**config.mk**
```make
export PLATFORM = ihp-sg13g2
export DESIGN_NAME = vector_serializer
export DESIGN_NICKNAME = d
export VERILOG_FILES = /design/src/rtl/vnn_pkg.sv /design/src/rtl/vector_slice_mux.sv /design/src/rtl/vector_serializer.sv
export SDC_FILE = /design/constraint.sdc
export NUM_CORES = 1
export LEC_CHECK = 0
export BUFFER_PORTS_ARGS = -buffer_cell sg13g2_buf_2
export CORE_MARGIN = 30
export CORE_UTILIZATION = 48
export DETAILED_ROUTE_END_ITERATION = 16
export GPL_TIMING_DRIVEN = 0
export PLACE_DENSITY = 0.78
export RECOVER_POWER = 100
export SLEW_MARGIN = 20
export SYNTH_ARGS = -nofsm -noshare
export SYNTH_HDL_FRONTEND = slang
export SYNTH_SLANG_ARGS = --single-unit
```
**constraint.sdc**
```tcl
create_clock -name clk -period 3.1 [get_ports clk]
set_input_delay 0.465 -clock clk [delete_from_list [all_inputs] [get_ports clk]]
set_output_delay 0.465 -clock clk [all_outputs]
set_load 0.02 [all_outputs]
```
**src/rtl/vnn_pkg.sv**
```systemverilog
// Shared definitions for the NN vector streaming units: state encoding,
// the default float element width and the index-width helper.
package vnn_pkg;

  typedef enum logic {
    VS_IDLE = 1'b0,
    VS_SEND = 1'b1
  } vs_state_t;

  localparam int FP_W = 32;

  // Ceiling log2 floored at 1, so a single-beat vector still gets a 1-bit index.
  function automatic int idx_width(input int n);
    int w;
    w = 0;
    for (int i = 0; i < 31; i++) begin
      if ((1 << w) < n) w++;
    end
    return (w < 1) ? 1 : w;
  endfunction

endpackage

```
**src/rtl/vector_slice_mux.sv**
```systemverilog
// Combinational beat selector: returns LANES consecutive elements starting at
// element idx*LANES of a packed vector.
module vector_slice_mux
  import vnn_pkg::*;
#(
  parameter int VLEN  = 4,
  parameter int DW    = FP_W,
  parameter int LANES = 1,
  localparam int BEATS = VLEN / LANES,
  localparam int IW    = idx_width(VLEN / LANES)
) (
  input  logic [DW*VLEN-1:0]  data,
  input  logic [IW-1:0]       idx,
  output logic [DW*LANES-1:0] slice
);

  // Out-of-range indices (non power-of-two BEATS) read as zero rather than X.
  always_comb begin
    slice = '0;
    if (int'(idx) < BEATS) slice = data[DW*LANES*idx +: DW*LANES];
  end

endmodule

```
**src/rtl/vector_serializer.sv**
```systemverilog
// Captures a VLEN-element vector and streams it out LANES elements per beat
// under valid/ready, optionally re-streaming it until stop is seen.
module vector_serializer
  import vnn_pkg::*;
#(
  parameter int VLEN  = 4,
  parameter int DW    = FP_W,
  parameter int LANES = 1,
  localparam int BEATS = VLEN / LANES,
  localparam int IW    = idx_width(VLEN / LANES)
) (
  input  logic                clk,
  input  logic                rst,
  input  logic                in_valid,
  output logic                in_ready,
  input  logic [DW*VLEN-1:0]  vec,
  input  logic                loop,
  input  logic                stop,
  output logic                out_valid,
  input  logic                out_ready,
  output logic [DW*LANES-1:0] out_data,
  output logic [IW-1:0]       out_idx,
  output logic                out_last,
  output logic                busy
);

  vs_state_t          state_q, state_d;
  logic [IW-1:0]      idx_q, idx_d;
  logic               loop_q, loop_d;
  logic [DW*VLEN-1:0] vec_buf;
  logic               capture;
  logic               last_idx;

  assign last_idx = (idx_q == IW'(BEATS - 1));

  always_ff @(posedge clk or posedge rst) begin
    if (rst) begin
      state_q <= VS_IDLE;
      idx_q   <= '0;
      loop_q  <= 1'b0;
      vec_buf <= '0;
    end else begin
      state_q <= state_d;
      idx_q   <= idx_d;
      loop_q  <= loop_d;
      if (capture) vec_buf <= vec;
    end
  end

  always_comb begin
    state_d   = state_q;
    idx_d     = idx_q;
    loop_d    = loop_q;
    capture   = 1'b0;
    in_ready  = 1'b0;
    out_valid = 1'b0;
    case (state_q)
      VS_IDLE: begin
        in_ready = 1'b1;
        if (in_valid) begin
          capture = 1'b1;
          loop_d  = loop;
          idx_d   = '0;
          state_d = VS_SEND;
        end
      end
      VS_SEND: begin
        out_valid = 1'b1;
        if (out_ready) begin
          if (last_idx) begin
            idx_d = '0;
            // A looping pass wraps in place; otherwise the vector is done.
            if (!(loop_q && !stop)) begin
              state_d = VS_IDLE;
              loop_d  = 1'b0;
            end
          end else begin
            idx_d = idx_q + IW'(1);
          end
        end
      end
      default: state_d = VS_IDLE;
    endcase
  end

  assign busy     = (state_q != VS_IDLE);
  assign out_idx  = idx_q;
  assign out_last = (state_q == VS_SEND) && last_idx && (!loop_q || stop);

  vector_slice_mux #(
    .VLEN  (VLEN),
    .DW    (DW),
    .LANES (LANES)
  ) u_slice_mux (
    .data  (vec_buf),
    .idx   (idx_q),
    .slice (out_data)
  );

endmodule

```
==> metrics.txt, run 1 <==
worst setup path startpoint=out_idx[0]; Seq/Total Area, Yosys=59.3%; post-CTS resize count=0; mux cell area share after synthesis=32.5%; fin cells=between 600 and 700; combinational family with the most area after synthesis=multiplexers; first-pass GRT wire length=36400 um; post-synthesis simple-gate area fraction=0.699%; Int Pwr=6.26 mW; root buffer cell=buf_8; Clock Skew=7.30 ps; chip width=approximately 210 um; Cell Area, Synth=10900 um^2; DR WL/cell=between 40 and 50 um; clock buffer depth=3; Syn. warnings=1; row cnt=39; Detailed Place HPWL=approximately 20000 um; CTS Hold Buffers Added=0; Total GRT Usage=7.58%; WHS=roughly 260 ps; nets@finish=735; Placed Instances=550; post-synth cell types=19; syn nets=469; Hold Crit Class=input pin to register; CTS tree=done; clk slew on worst S/H paths=about 20 ps; Setup Slack @ Placement=950 ps; drt pass-1 iters=4; R2R setup slack=1330 ps; CP endpoint kind=output port; Routed Antenna Nets=0; Metal4 wire length=between 30 and 40 um; Compound-Gate Fraction of Synth Area=less than 1%; Tap Count=0; H-tree lvl count=5; final wirelength=25400 um; # clock sinks=132; Vias=around 3.8k; full die area=44400 um^2; Critical Path Start Type=register; period utilisation layout=79.1%; Achievable Freq=0.408 GHz; Leak=651 nW; setup repair bufs after CTS=0; CP required=2630 ps; most common cell after layout, fill and taps aside=buf_2; Reg2Reg Launch Point=busy; run status=finished with violations; initial antenna violation count=0; Core Area=between 20000 and 25000 um^2; critical path data arrival time=1990 ps; Layout area overhead=26.2%; Routed Metal2 length=approximately 14000 um; first-iteration detailed-routing DRC count=about 120; power density over the cells=a little under 600 nW/um^2; VDD IR-drop max=7.61 mV; # DRC=0; fin util=between 60% and 70%; Slew Viols, Final=0; setup violators final=0; CP Capture Point=out_data[26]; Final Hold Fails=0; register bit total from synthesis=132; Post-Syn Instances=335; Switch Pwr=1.89 mW; port bufs=171; worst slew pin tran=459 ps; antenna diode count=0; Mapped Avg Cell Area=32.6 um^2; share of layout cells above drive strength 1=31.3%; Num CTS Buffers=49; DR vias/cell=~6.2; Worst Reg-to-Reg Cells=7; most frequent cells in the layout=buf_2, dfrbpq_1, mux2_1; total grt overflow=0; sw frac=a little under a quarter; Initial Utilization=between 40% and 50%; Clock Power Share=a little over a quarter; later-pin clock latency in the skew report=370 ps; max-fanout violation count=1; setup ws final=between 600 and 700 ps; critical path class=register to output port; die height=approximately 210 um; largest net degree at the start of global routing=17; DR top layer=Metal4; Logic pwr share=27.2%; crit path max fanout=8; unrepaired setup endpoints after global routing=false; failing checks=max-fanout violations; num ports=between 150 and 200; number of max-cap violations=0; vias in the first global route=4343; minimum clock period=between 2000 and 2500 ps; Sequential Power Share=46.2%; RR Endpoint=vec_buf[16]; RePlAce Congestion=0.576; XOR/XNOR Fraction of Synth Area=0.266%; Slew headroom=81.7%; Metal3 Wirelength=11600 um
[worst max-delay path: stages, from the launching register on]
cell,delay (ps)
dfrbpq_1,170
buf_1,120
buf_1,240
buf_1,200
buf_1,400
mux4_1,330
buf_1,140
[cell type report]
type	instances	area, um^2
clock buffer	49	1500
multi-input combinational	175	3690
fill	1014	8390
buffer	24	243
timing repair buffer	215	1810
inverter	4	21.8
sequential	132	6470
clock inverter	4	21.8
[worst min path at each step]
stage | from | to | slack (ps) | cells after the start
after floorplan | loop_q | loop_q | 280 | 2
after global placement | loop_q | loop_q | 300 | 2
after detailed placement | vec_buf[43] | vec_buf[43] | 310 | 1
after CTS | loop | loop_q | 250 | 3
after global routing | vec[20] | vec_buf[20] | 260 | 2
final | loop | loop_q | 260 | 3
[power by group through the flow]
stage	combinational, mW	sequential [mW]	clock, mW
2_1_floorplan	1.75	3.70	0
3_3_place_gp	2.39	3.77	0
3_5_place_dp	2.49	3.79	0
4_1_cts	2.51	3.77	2.18
5_1_grt	2.38	3.83	2.27
6_report	2.22	3.77	2.17
[cell usage after synthesis, drive strengths merged]
cell | number | area share [%]
dfrbpq | 132 | 59
mux2 | 128 | 21
mux4 | 32 | 11
buf | 24 | 6.6
inv | 4 | 0.20
nand2 | 3 | 0.20
o21ai | 3 | 0.25
xor2 | 2 | 0.27
a21oi | 1 | 0.083
a22oi | 1 | 0.099
and4 | 1 | 0.13
nand2b | 1 | 0.083
nand4 | 1 | 0.10
nor2 | 1 | 0.067
nor2b | 1 | 0.12
[sequential cells by signal, indices dropped and copies added (netlist names)]
register / count
out_idx: 2
vec_buf: 128
loop_q: 1
busy: 1
[logic make-up after synthesis]
group | count (synthesis)
AO/OA/AOI/OAI | 5
AND/OR/NAND/NOR | 8
buffers and inverters | 28
XOR/XNOR | 2
multiplexers | 160
flip-flops | 132
[routing by layer]
| layer | global-route usage, % | up-vias |
|---|---|---|
| Metal4 | 0 | 0 |
| Metal3 | 12.4 | 8 |
| Metal1 | - | 1936 |
| Metal2 | 18.5 | 1818 |
| Metal5 | 0 | - |
[metrics by stage]
step,cell area (um^2),TNS [ps],power [mW]
2_1_floorplan,10900,0,5.45
3_3_place_gp,12500,-75640,6.15
3_5_place_dp,12800,0,6.28
4_1_cts,14300,0,8.47
5_1_grt,13800,0,8.48
6_report,13800,0,8.16
(Power assumes the default switching activity.)
==> inputs of run 2 (changes only) <==
Settings changed: CORE_UTILIZATION 48 to 53, PLACE_DENSITY 0.78 to 0.82.
Clock period 3.1 ns to 2.55 ns, I/O delays scaled along.
==> run 2 against run 1 <==
Core utilization is 6.7 points higher. Sequential share of layout area hardly changed. Die area is 6.8% lower. Setup slack worse by 460 ps. Non-clock buffer count is 1 higher. The run still ends with max-fanout violations unresolved. Design area hardly changed. Cell count is 0.17% higher. Combinational power is 22% higher. Critical path depth stayed put. Critical endpoint is now out_data[6]. Register-to-register slack worse by 560 ps. Count of clock-buffer cells in the layout stayed put. Largest power group unchanged.
==> metrics.txt, run 2 (synthesized netlist as in run 1, its figures left out) <==
Initial Utilization=54.5% (was 49.2%); largest net degree at the start of global routing=17 (unchanged); clock buffer depth=3 (unchanged); Num CTS Buffers=49 (unchanged); full die area=41400 um^2 (was 44400 um^2); Switch Pwr=2.29 mW (was 1.89 mW); unrepaired setup endpoints after global routing=false (unchanged); Fillers=823 (was 1014); DR WL/cell=41.5 um (was 42.1 um); critical path, cell by cell=buf_1 -> buf_1 -> buf_1 -> buf_1 -> mux4_1 -> buf_2 (was buf_1 -> buf_1 -> buf_1 -> buf_1 -> mux4_1 -> buf_1); Setup Slack @ Placement=475 ps (was 950 ps); number of max-cap violations=0 (unchanged); CTS tree=done (unchanged); critical path data arrival time=1980 ps (was 1990 ps); total grt overflow=0 (unchanged); Hold Crit Class=input pin to register (unchanged); Vias=3799 (was 3762); Slew Viols, Final=0 (unchanged); # DRC=0 (unchanged); clk slew on worst S/H paths=20 ps (about the same); DR vias/cell=6.29 (was 6.24); power density over the cells=720 nW/um^2 (was 593 nW/um^2); placed inst area=12800 um^2 (about the same); antenna diode count=0 (unchanged); run status=finished with violations (unchanged); Metal3 Wirelength=11700 um (was 11600 um); Setup TNS=0 ps (unchanged); H-tree lvl count=5 (unchanged); Metal4 wire length=116 um (was 33 um); first-pass GRT wire length=36300 um (was 36400 um); root buffer cell=buf_8 (unchanged); sw frac=23.1% (was 23.2%); VDD IR-drop max=6.60 mV (was 7.61 mV); setup violators final=0 (unchanged); most common cell after layout, fill and taps aside=buf_2 (unchanged); Total GRT Usage=8.08% (was 7.58%); Storage cell area=6470 um^2 (unchanged); failing checks=max-fanout violations (unchanged); WHS=193 ps (was 262 ps); initial antenna violation count=0 (unchanged); Routed Metal2 length=13200 um (was 13700 um); row cnt=37 (was 39); RePlAce Congestion=0.597 (was 0.576); Pwr Total=9.92 mW (was 8.16 mW); Routed Antenna Nets=0 (unchanged); Leak=521 nW (was 651 nW); Achievable Freq=between 0.4 and 0.5 GHz; setup ws final=184 ps (was 649 ps); multi-input logic area=3690 um^2 (unchanged); Final Hold Fails=0 (unchanged); drt pass-1 iters=4 (unchanged); Slew headroom=81.8% (was 81.7%); chip width=203 um (was 211 um); CP required=2170 ps (was 2630 ps); port bufs=171 (unchanged); Int Pwr=7.63 mW (was 6.26 mW); Crit-path slowest cell=buf_1 (unchanged); max-fanout violation count=1 (unchanged); share of layout cells above drive strength 1=31.6% (was 31.3%); # clock sinks=132 (unchanged); CP most frequent cell=buf_1 (unchanged); minimum clock period=2370 ps; critical path class=register to output port (unchanged); first-iteration detailed-routing DRC count=143 (was 119); vias in the first global route=4411 (was 4343); Tap Count=0 (unchanged); setup repair bufs after CTS=0 (unchanged); nets@finish=736 (was 735); period utilisation layout=around 90%; Sequential Power Share=46.3% (was 46.2%); Clock Power Share=26.4% (was 26.6%); CP bufs+invs=5 (unchanged); worst slew pin tran=457 ps (was 459 ps); Logic pwr share=27.3% (was 27.2%); most frequent cells in the layout=buf_2, dfrbpq_1, mux2_1 (unchanged); num ports=172 (unchanged); Biggest register=vec_buf (unchanged); post-CTS resize count=0 (unchanged); crit path max fanout=8 (unchanged); Clock Skew=5.06 ps (was 7.30 ps); Core Area=20000 um^2 (was 22100 um^2); number of flip-flops in the largest register=128 (unchanged); final wirelength=25100 um (was 25400 um); CP endpoint kind=output port (unchanged); Critical Path Start Type=register (unchanged); Worst path top cell family by delay=buffers and inverters (unchanged); die height=203 um (was 211 um); Detailed Place HPWL=19900 um (was 20300 um); largest stage delay on the critical path=400 ps (about the same); Layout area overhead=26.2% (about the same); CTS Hold Buffers Added=0 (unchanged); fin area=13800 um^2 (about the same); later-pin clock latency in the skew report=360 ps (was 370 ps)
-- run 2: cell count changes in the layout (fill, tap and decap cells not counted) --
cell and delta:
buf_8 +1, buf_1 +1, dlygate4sd3_1 -2, buf_2 +1
-- run 2: per-layer routing --
metal | vias up | GRT usage [%] | part of all wire [%]
Metal2 | 1839 | 19.2 | 53
Metal5 | - | 0 | 0
Metal4 | 0 | 0 | 0.46
Metal1 | 1942 | - | -
Metal3 | 18 | 13.6 | 47
-- run 2: cell type report --
class | instances | area share [%]
flip-flops and latches | 132 | 47.0
multi-input cells | 175 | 26.8
repair buffers | 216 | 13.2
clock buffers | 49 | 10.9
plain buffers | 24 | 1.75
clock inverters | 4 | 0.158
inverters | 4 | 0.158
-- run 2: worst paths after layout --
path	start	endpoint	slack, ps	cells past startpoint
max in group asynchronous	rst	vec_buf[33]	1490	5
setup / recovery	out_idx[0]	out_data[6]	180	6
setup reg to reg	busy	vec_buf[89]	770	7
hold / removal	loop	loop_q	190	3
hold reg to reg	vec_buf[32]	vec_buf[32]	310	1
min in group asynchronous	rst	vec_buf[4]	480	3
-- run 2: worst reg2reg max path, delay by kind of cell, from the launching register on --
kind	cells	stage delay, ps
buffers and inverters	5	1120
flip-flops	1	240
multiplexers	1	230
AND/OR/NAND/NOR	1	80
-- run 2: per-stage QoR --
stage / utilization [%] / std cells
floorplan: - / 335
global placement: 62.3 / 506
detailed placement: 63.9 / 551
CTS: 71.5 / 604
global route: 68.8 / 604
finish: 68.8 / 604
-- run 2: power groups by stage --
stage	Combinational [mW]	Clock (mW)	Sequential (mW)
after global placement	2.89	0	4.56
after CTS	3.05	2.63	4.59
after global routing	2.91	2.74	4.67
after floorplan	2.13	0	4.48
final	2.70	2.62	4.59
after detailed placement	3.03	0	4.61
==> inputs of run 3 (changes only) <==
Settings changed: ABC_AREA from default to 1, PLACE_DENSITY 0.82 to 0.81.
==> run 3 against run 2 <==
Sequential share of layout area down 0.74 points. Clock skew is essentially flat. Clock power hardly changed. Global-route usage grew 0.76 points. Core utilization decreased by 1.2 points. Worst hold slack got worse by 13 ps. Register-to-register slack lost 150 ps. Non-clock buffer count is 16 higher. Synthesized area increased by 1.6%. The run still ends with max-fanout violations unresolved.
==> metrics.txt, run 3 <==
run status=finished with violations (unchanged); failing checks=max-fanout violations (unchanged); later-pin clock latency in the skew report=370 ps (was 360 ps); Post-Syn Instances=456 (was 335); Seq/Total Area, Yosys=58.3% (was 59.3%); Leak=541 nW (was 521 nW); Vias=4601 (was 3799); CP most frequent cell=buf_1 (unchanged); Detailed Place HPWL=22300 um (was 19900 um); Slew Viols, Final=0 (unchanged); power density over the cells=724 nW/um^2 (was 720 nW/um^2); final wirelength=27900 um (was 25100 um); Tap Count=0 (unchanged); antenna diode count=0 (unchanged); total grt overflow=0 (unchanged); Metal4 wire length=457 um (was 116 um); Worst path top cell family by delay=buffers and inverters (unchanged); Clock Skew=5.13 ps (was 5.06 ps); Mapped Avg Cell Area=24.3 um^2 (was 32.6 um^2); Layout area overhead=26.2% (about the same); VDD IR-drop max=8.48 mV (was 6.60 mV); CP required=2170 ps (about the same); # DRC=0 (unchanged); # clock sinks=132 (unchanged); critical path data arrival time=1840 ps (was 1980 ps); clk slew on worst S/H paths=20 ps (about the same); drt pass-1 iters=4 (unchanged); Routed Antenna Nets=0 (unchanged); top-count cell post-synth=dfrbpq_1 (unchanged); post-synth cell types=23 (was 19); Num CTS Buffers=49 (unchanged); num ports=172 (unchanged); DR top layer=Metal5 (was Metal4); post-CTS resize count=0 (unchanged); DR vias/cell=6.29 (about the same); row cnt=38 (was 37); CP bufs+invs=5 (unchanged); Total GRT Usage=8.84% (was 8.08%); max-fanout violation count=1 (unchanged); share of layout cells above drive strength 1=27.7% (was 31.6%); worst slew pin tran=312 ps (was 457 ps); DR WL/cell=38.1 um (was 41.5 um); CP endpoint kind=output port (unchanged); Setup TNS=0 ps (unchanged); Fillers=947 (was 823); area fraction of the dominant cell type after synthesis=58.3% (was 59.3%); number of max-cap violations=0 (unchanged); CTS Hold Buffers Added=0 (unchanged); Cell Area, Synth=11100 um^2 (was 10900 um^2); Biggest register=vec_buf (unchanged); largest cells by area after synthesis=dfrbpq_1, mux2_1, o21ai_1, buf_16, a22oi_1 (was dfrbpq_1, mux2_1, mux4_1, buf_16, buf_8); critical path class=register to output port (unchanged); clock buffer depth=3 (unchanged); largest stage delay on the critical path=230 ps (was 400 ps); crit path max fanout=8 (unchanged); most common library cells after synthesis=dfrbpq_1, mux2_1, o21ai_1 (was dfrbpq_1, mux2_1, mux4_1); syn nets=590 (was 469); initial antenna violation count=0 (unchanged); Routed Metal2 length=14800 um (was 13200 um); vias in the first global route=5052 (was 4411); most frequent cells in the layout=buf_2, dfrbpq_1, mux2_1 (unchanged); unrepaired setup endpoints after global routing=false (unchanged); nets@finish=864 (was 736); Initial Utilization=53.6% (was 54.5%); setup violators final=0 (unchanged); Final Hold Fails=0 (unchanged); Crit-path slowest cell=buf_1 (unchanged); Critical Path Start Type=register (unchanged); Setup Slack @ Placement=524 ps (was 475 ps); first-iteration detailed-routing DRC count=244 (was 143); chip width=205 um (was 203 um); H-tree lvl count=5 (unchanged); period utilisation layout=87.1% (was 92.8%); port bufs=171 (unchanged); largest net degree at the start of global routing=17 (unchanged); setup ws final=330 ps (was 184 ps); Syn. warnings=1 (unchanged); Metal3 Wirelength=12600 um (was 11700 um); Slew headroom=87.6% (was 81.8%); register bit total from synthesis=132 (unchanged); Pwr Total=10.1 mW (was 9.92 mW); RePlAce Congestion=0.571 (was 0.597); Achievable Freq=0.450 GHz (was 0.423 GHz); Hold Crit Class=input pin to register (unchanged); die height=205 um (was 203 um); full die area=41900 um^2 (was 41400 um^2); minimum clock period=2220 ps (was 2370 ps); Storage cell area=6470 um^2 (unchanged); number of flip-flops in the largest register=128 (unchanged); most common cell after layout, fill and taps aside=buf_2 (unchanged); first-pass GRT wire length=40200 um (was 36300 um); multi-input logic area=3650 um^2 (was 3690 um^2); Synth area leader=dfrbpq_1 (unchanged); Core Area=20700 um^2 (was 20000 um^2); root buffer cell=buf_8 (unchanged); setup repair bufs after CTS=0 (unchanged); CTS tree=done (unchanged); critical path, cell by cell=buf_1 -> nand2_1 -> inv_1 -> buf_1 -> buf_1 -> a22oi_1 -> o21ai_1 -> buf_1 (was buf_1 -> buf_1 -> buf_1 -> buf_1 -> mux4_1 -> buf_2); prevailing post-synth register cell=dfrbpq_1 (unchanged)
## run 3: logic make-up (layout without fill, tap and decap cells)
| family | count (synthesis) | after routing | synth area share (%) |
|---|---|---|---|
| simple gates | 52 | 52 | 3.63 |
| flops | 132 | 132 | 58.3 |
| buf+inv | 45 | 321 | 8.74 |
| mux | 124 | 124 | 20.3 |
| compound gates | 103 | 103 | 8.98 |
## run 3: metrics by stage
stage	area, um^2	hold WS [ps]	instances	util (%)
4_1_cts	14500	160	732	70.3
3_3_place_gp	12600	291	627	61.1
3_5_place_dp	13000	297	679	62.9
6_report	14000	180	732	67.6
2_1_floorplan	11100	276	456	-
5_1_grt	14000	163	732	67.6
## run 3: path summary, 6_finish.rpt
kind / from / end / slack [ps] / depth (start not counted)
worst max-delay path: out_idx[1] / out_data[29] / 330 / 8
worst min-delay path: out_ready / busy / 180 / 2
worst max register to register: busy / vec_buf[93] / 620 / 7
worst min register to register: vec_buf[0] / vec_buf[0] / 310 / 2
max in group asynchronous: rst / vec_buf[113] / 1410 / 6
min in group asynchronous: rst / vec_buf[64] / 590 / 4
## run 3: routing by layer
| layer | GRT usage (%) | vias to the layer above |
|---|---|---|
| Metal2 | 21.6 | 2211 |
| Metal3 | 14.4 | 90 |
| Metal5 | 0 | - |
| Metal4 | 0.105 | 2 |
| Metal1 | - | 2298 |
## run 3: power breakdown
part	internal, mW	total (mW)	switching [mW]
Sequential	4.24	4.62	0.378
Clock	1.86	2.63	0.765
Combinational	1.33	2.88	1.54
## run 3: cell type report
cell class,instances,area share [%]
Buffer,33,2.80
Timing Repair Buffer,223,13.3
Sequential cell,132,46.2
Multi-Input combinational cell,279,26.1
Clock buffer,49,10.8
Inverter,12,0.636
Clock inverter,4,0.156
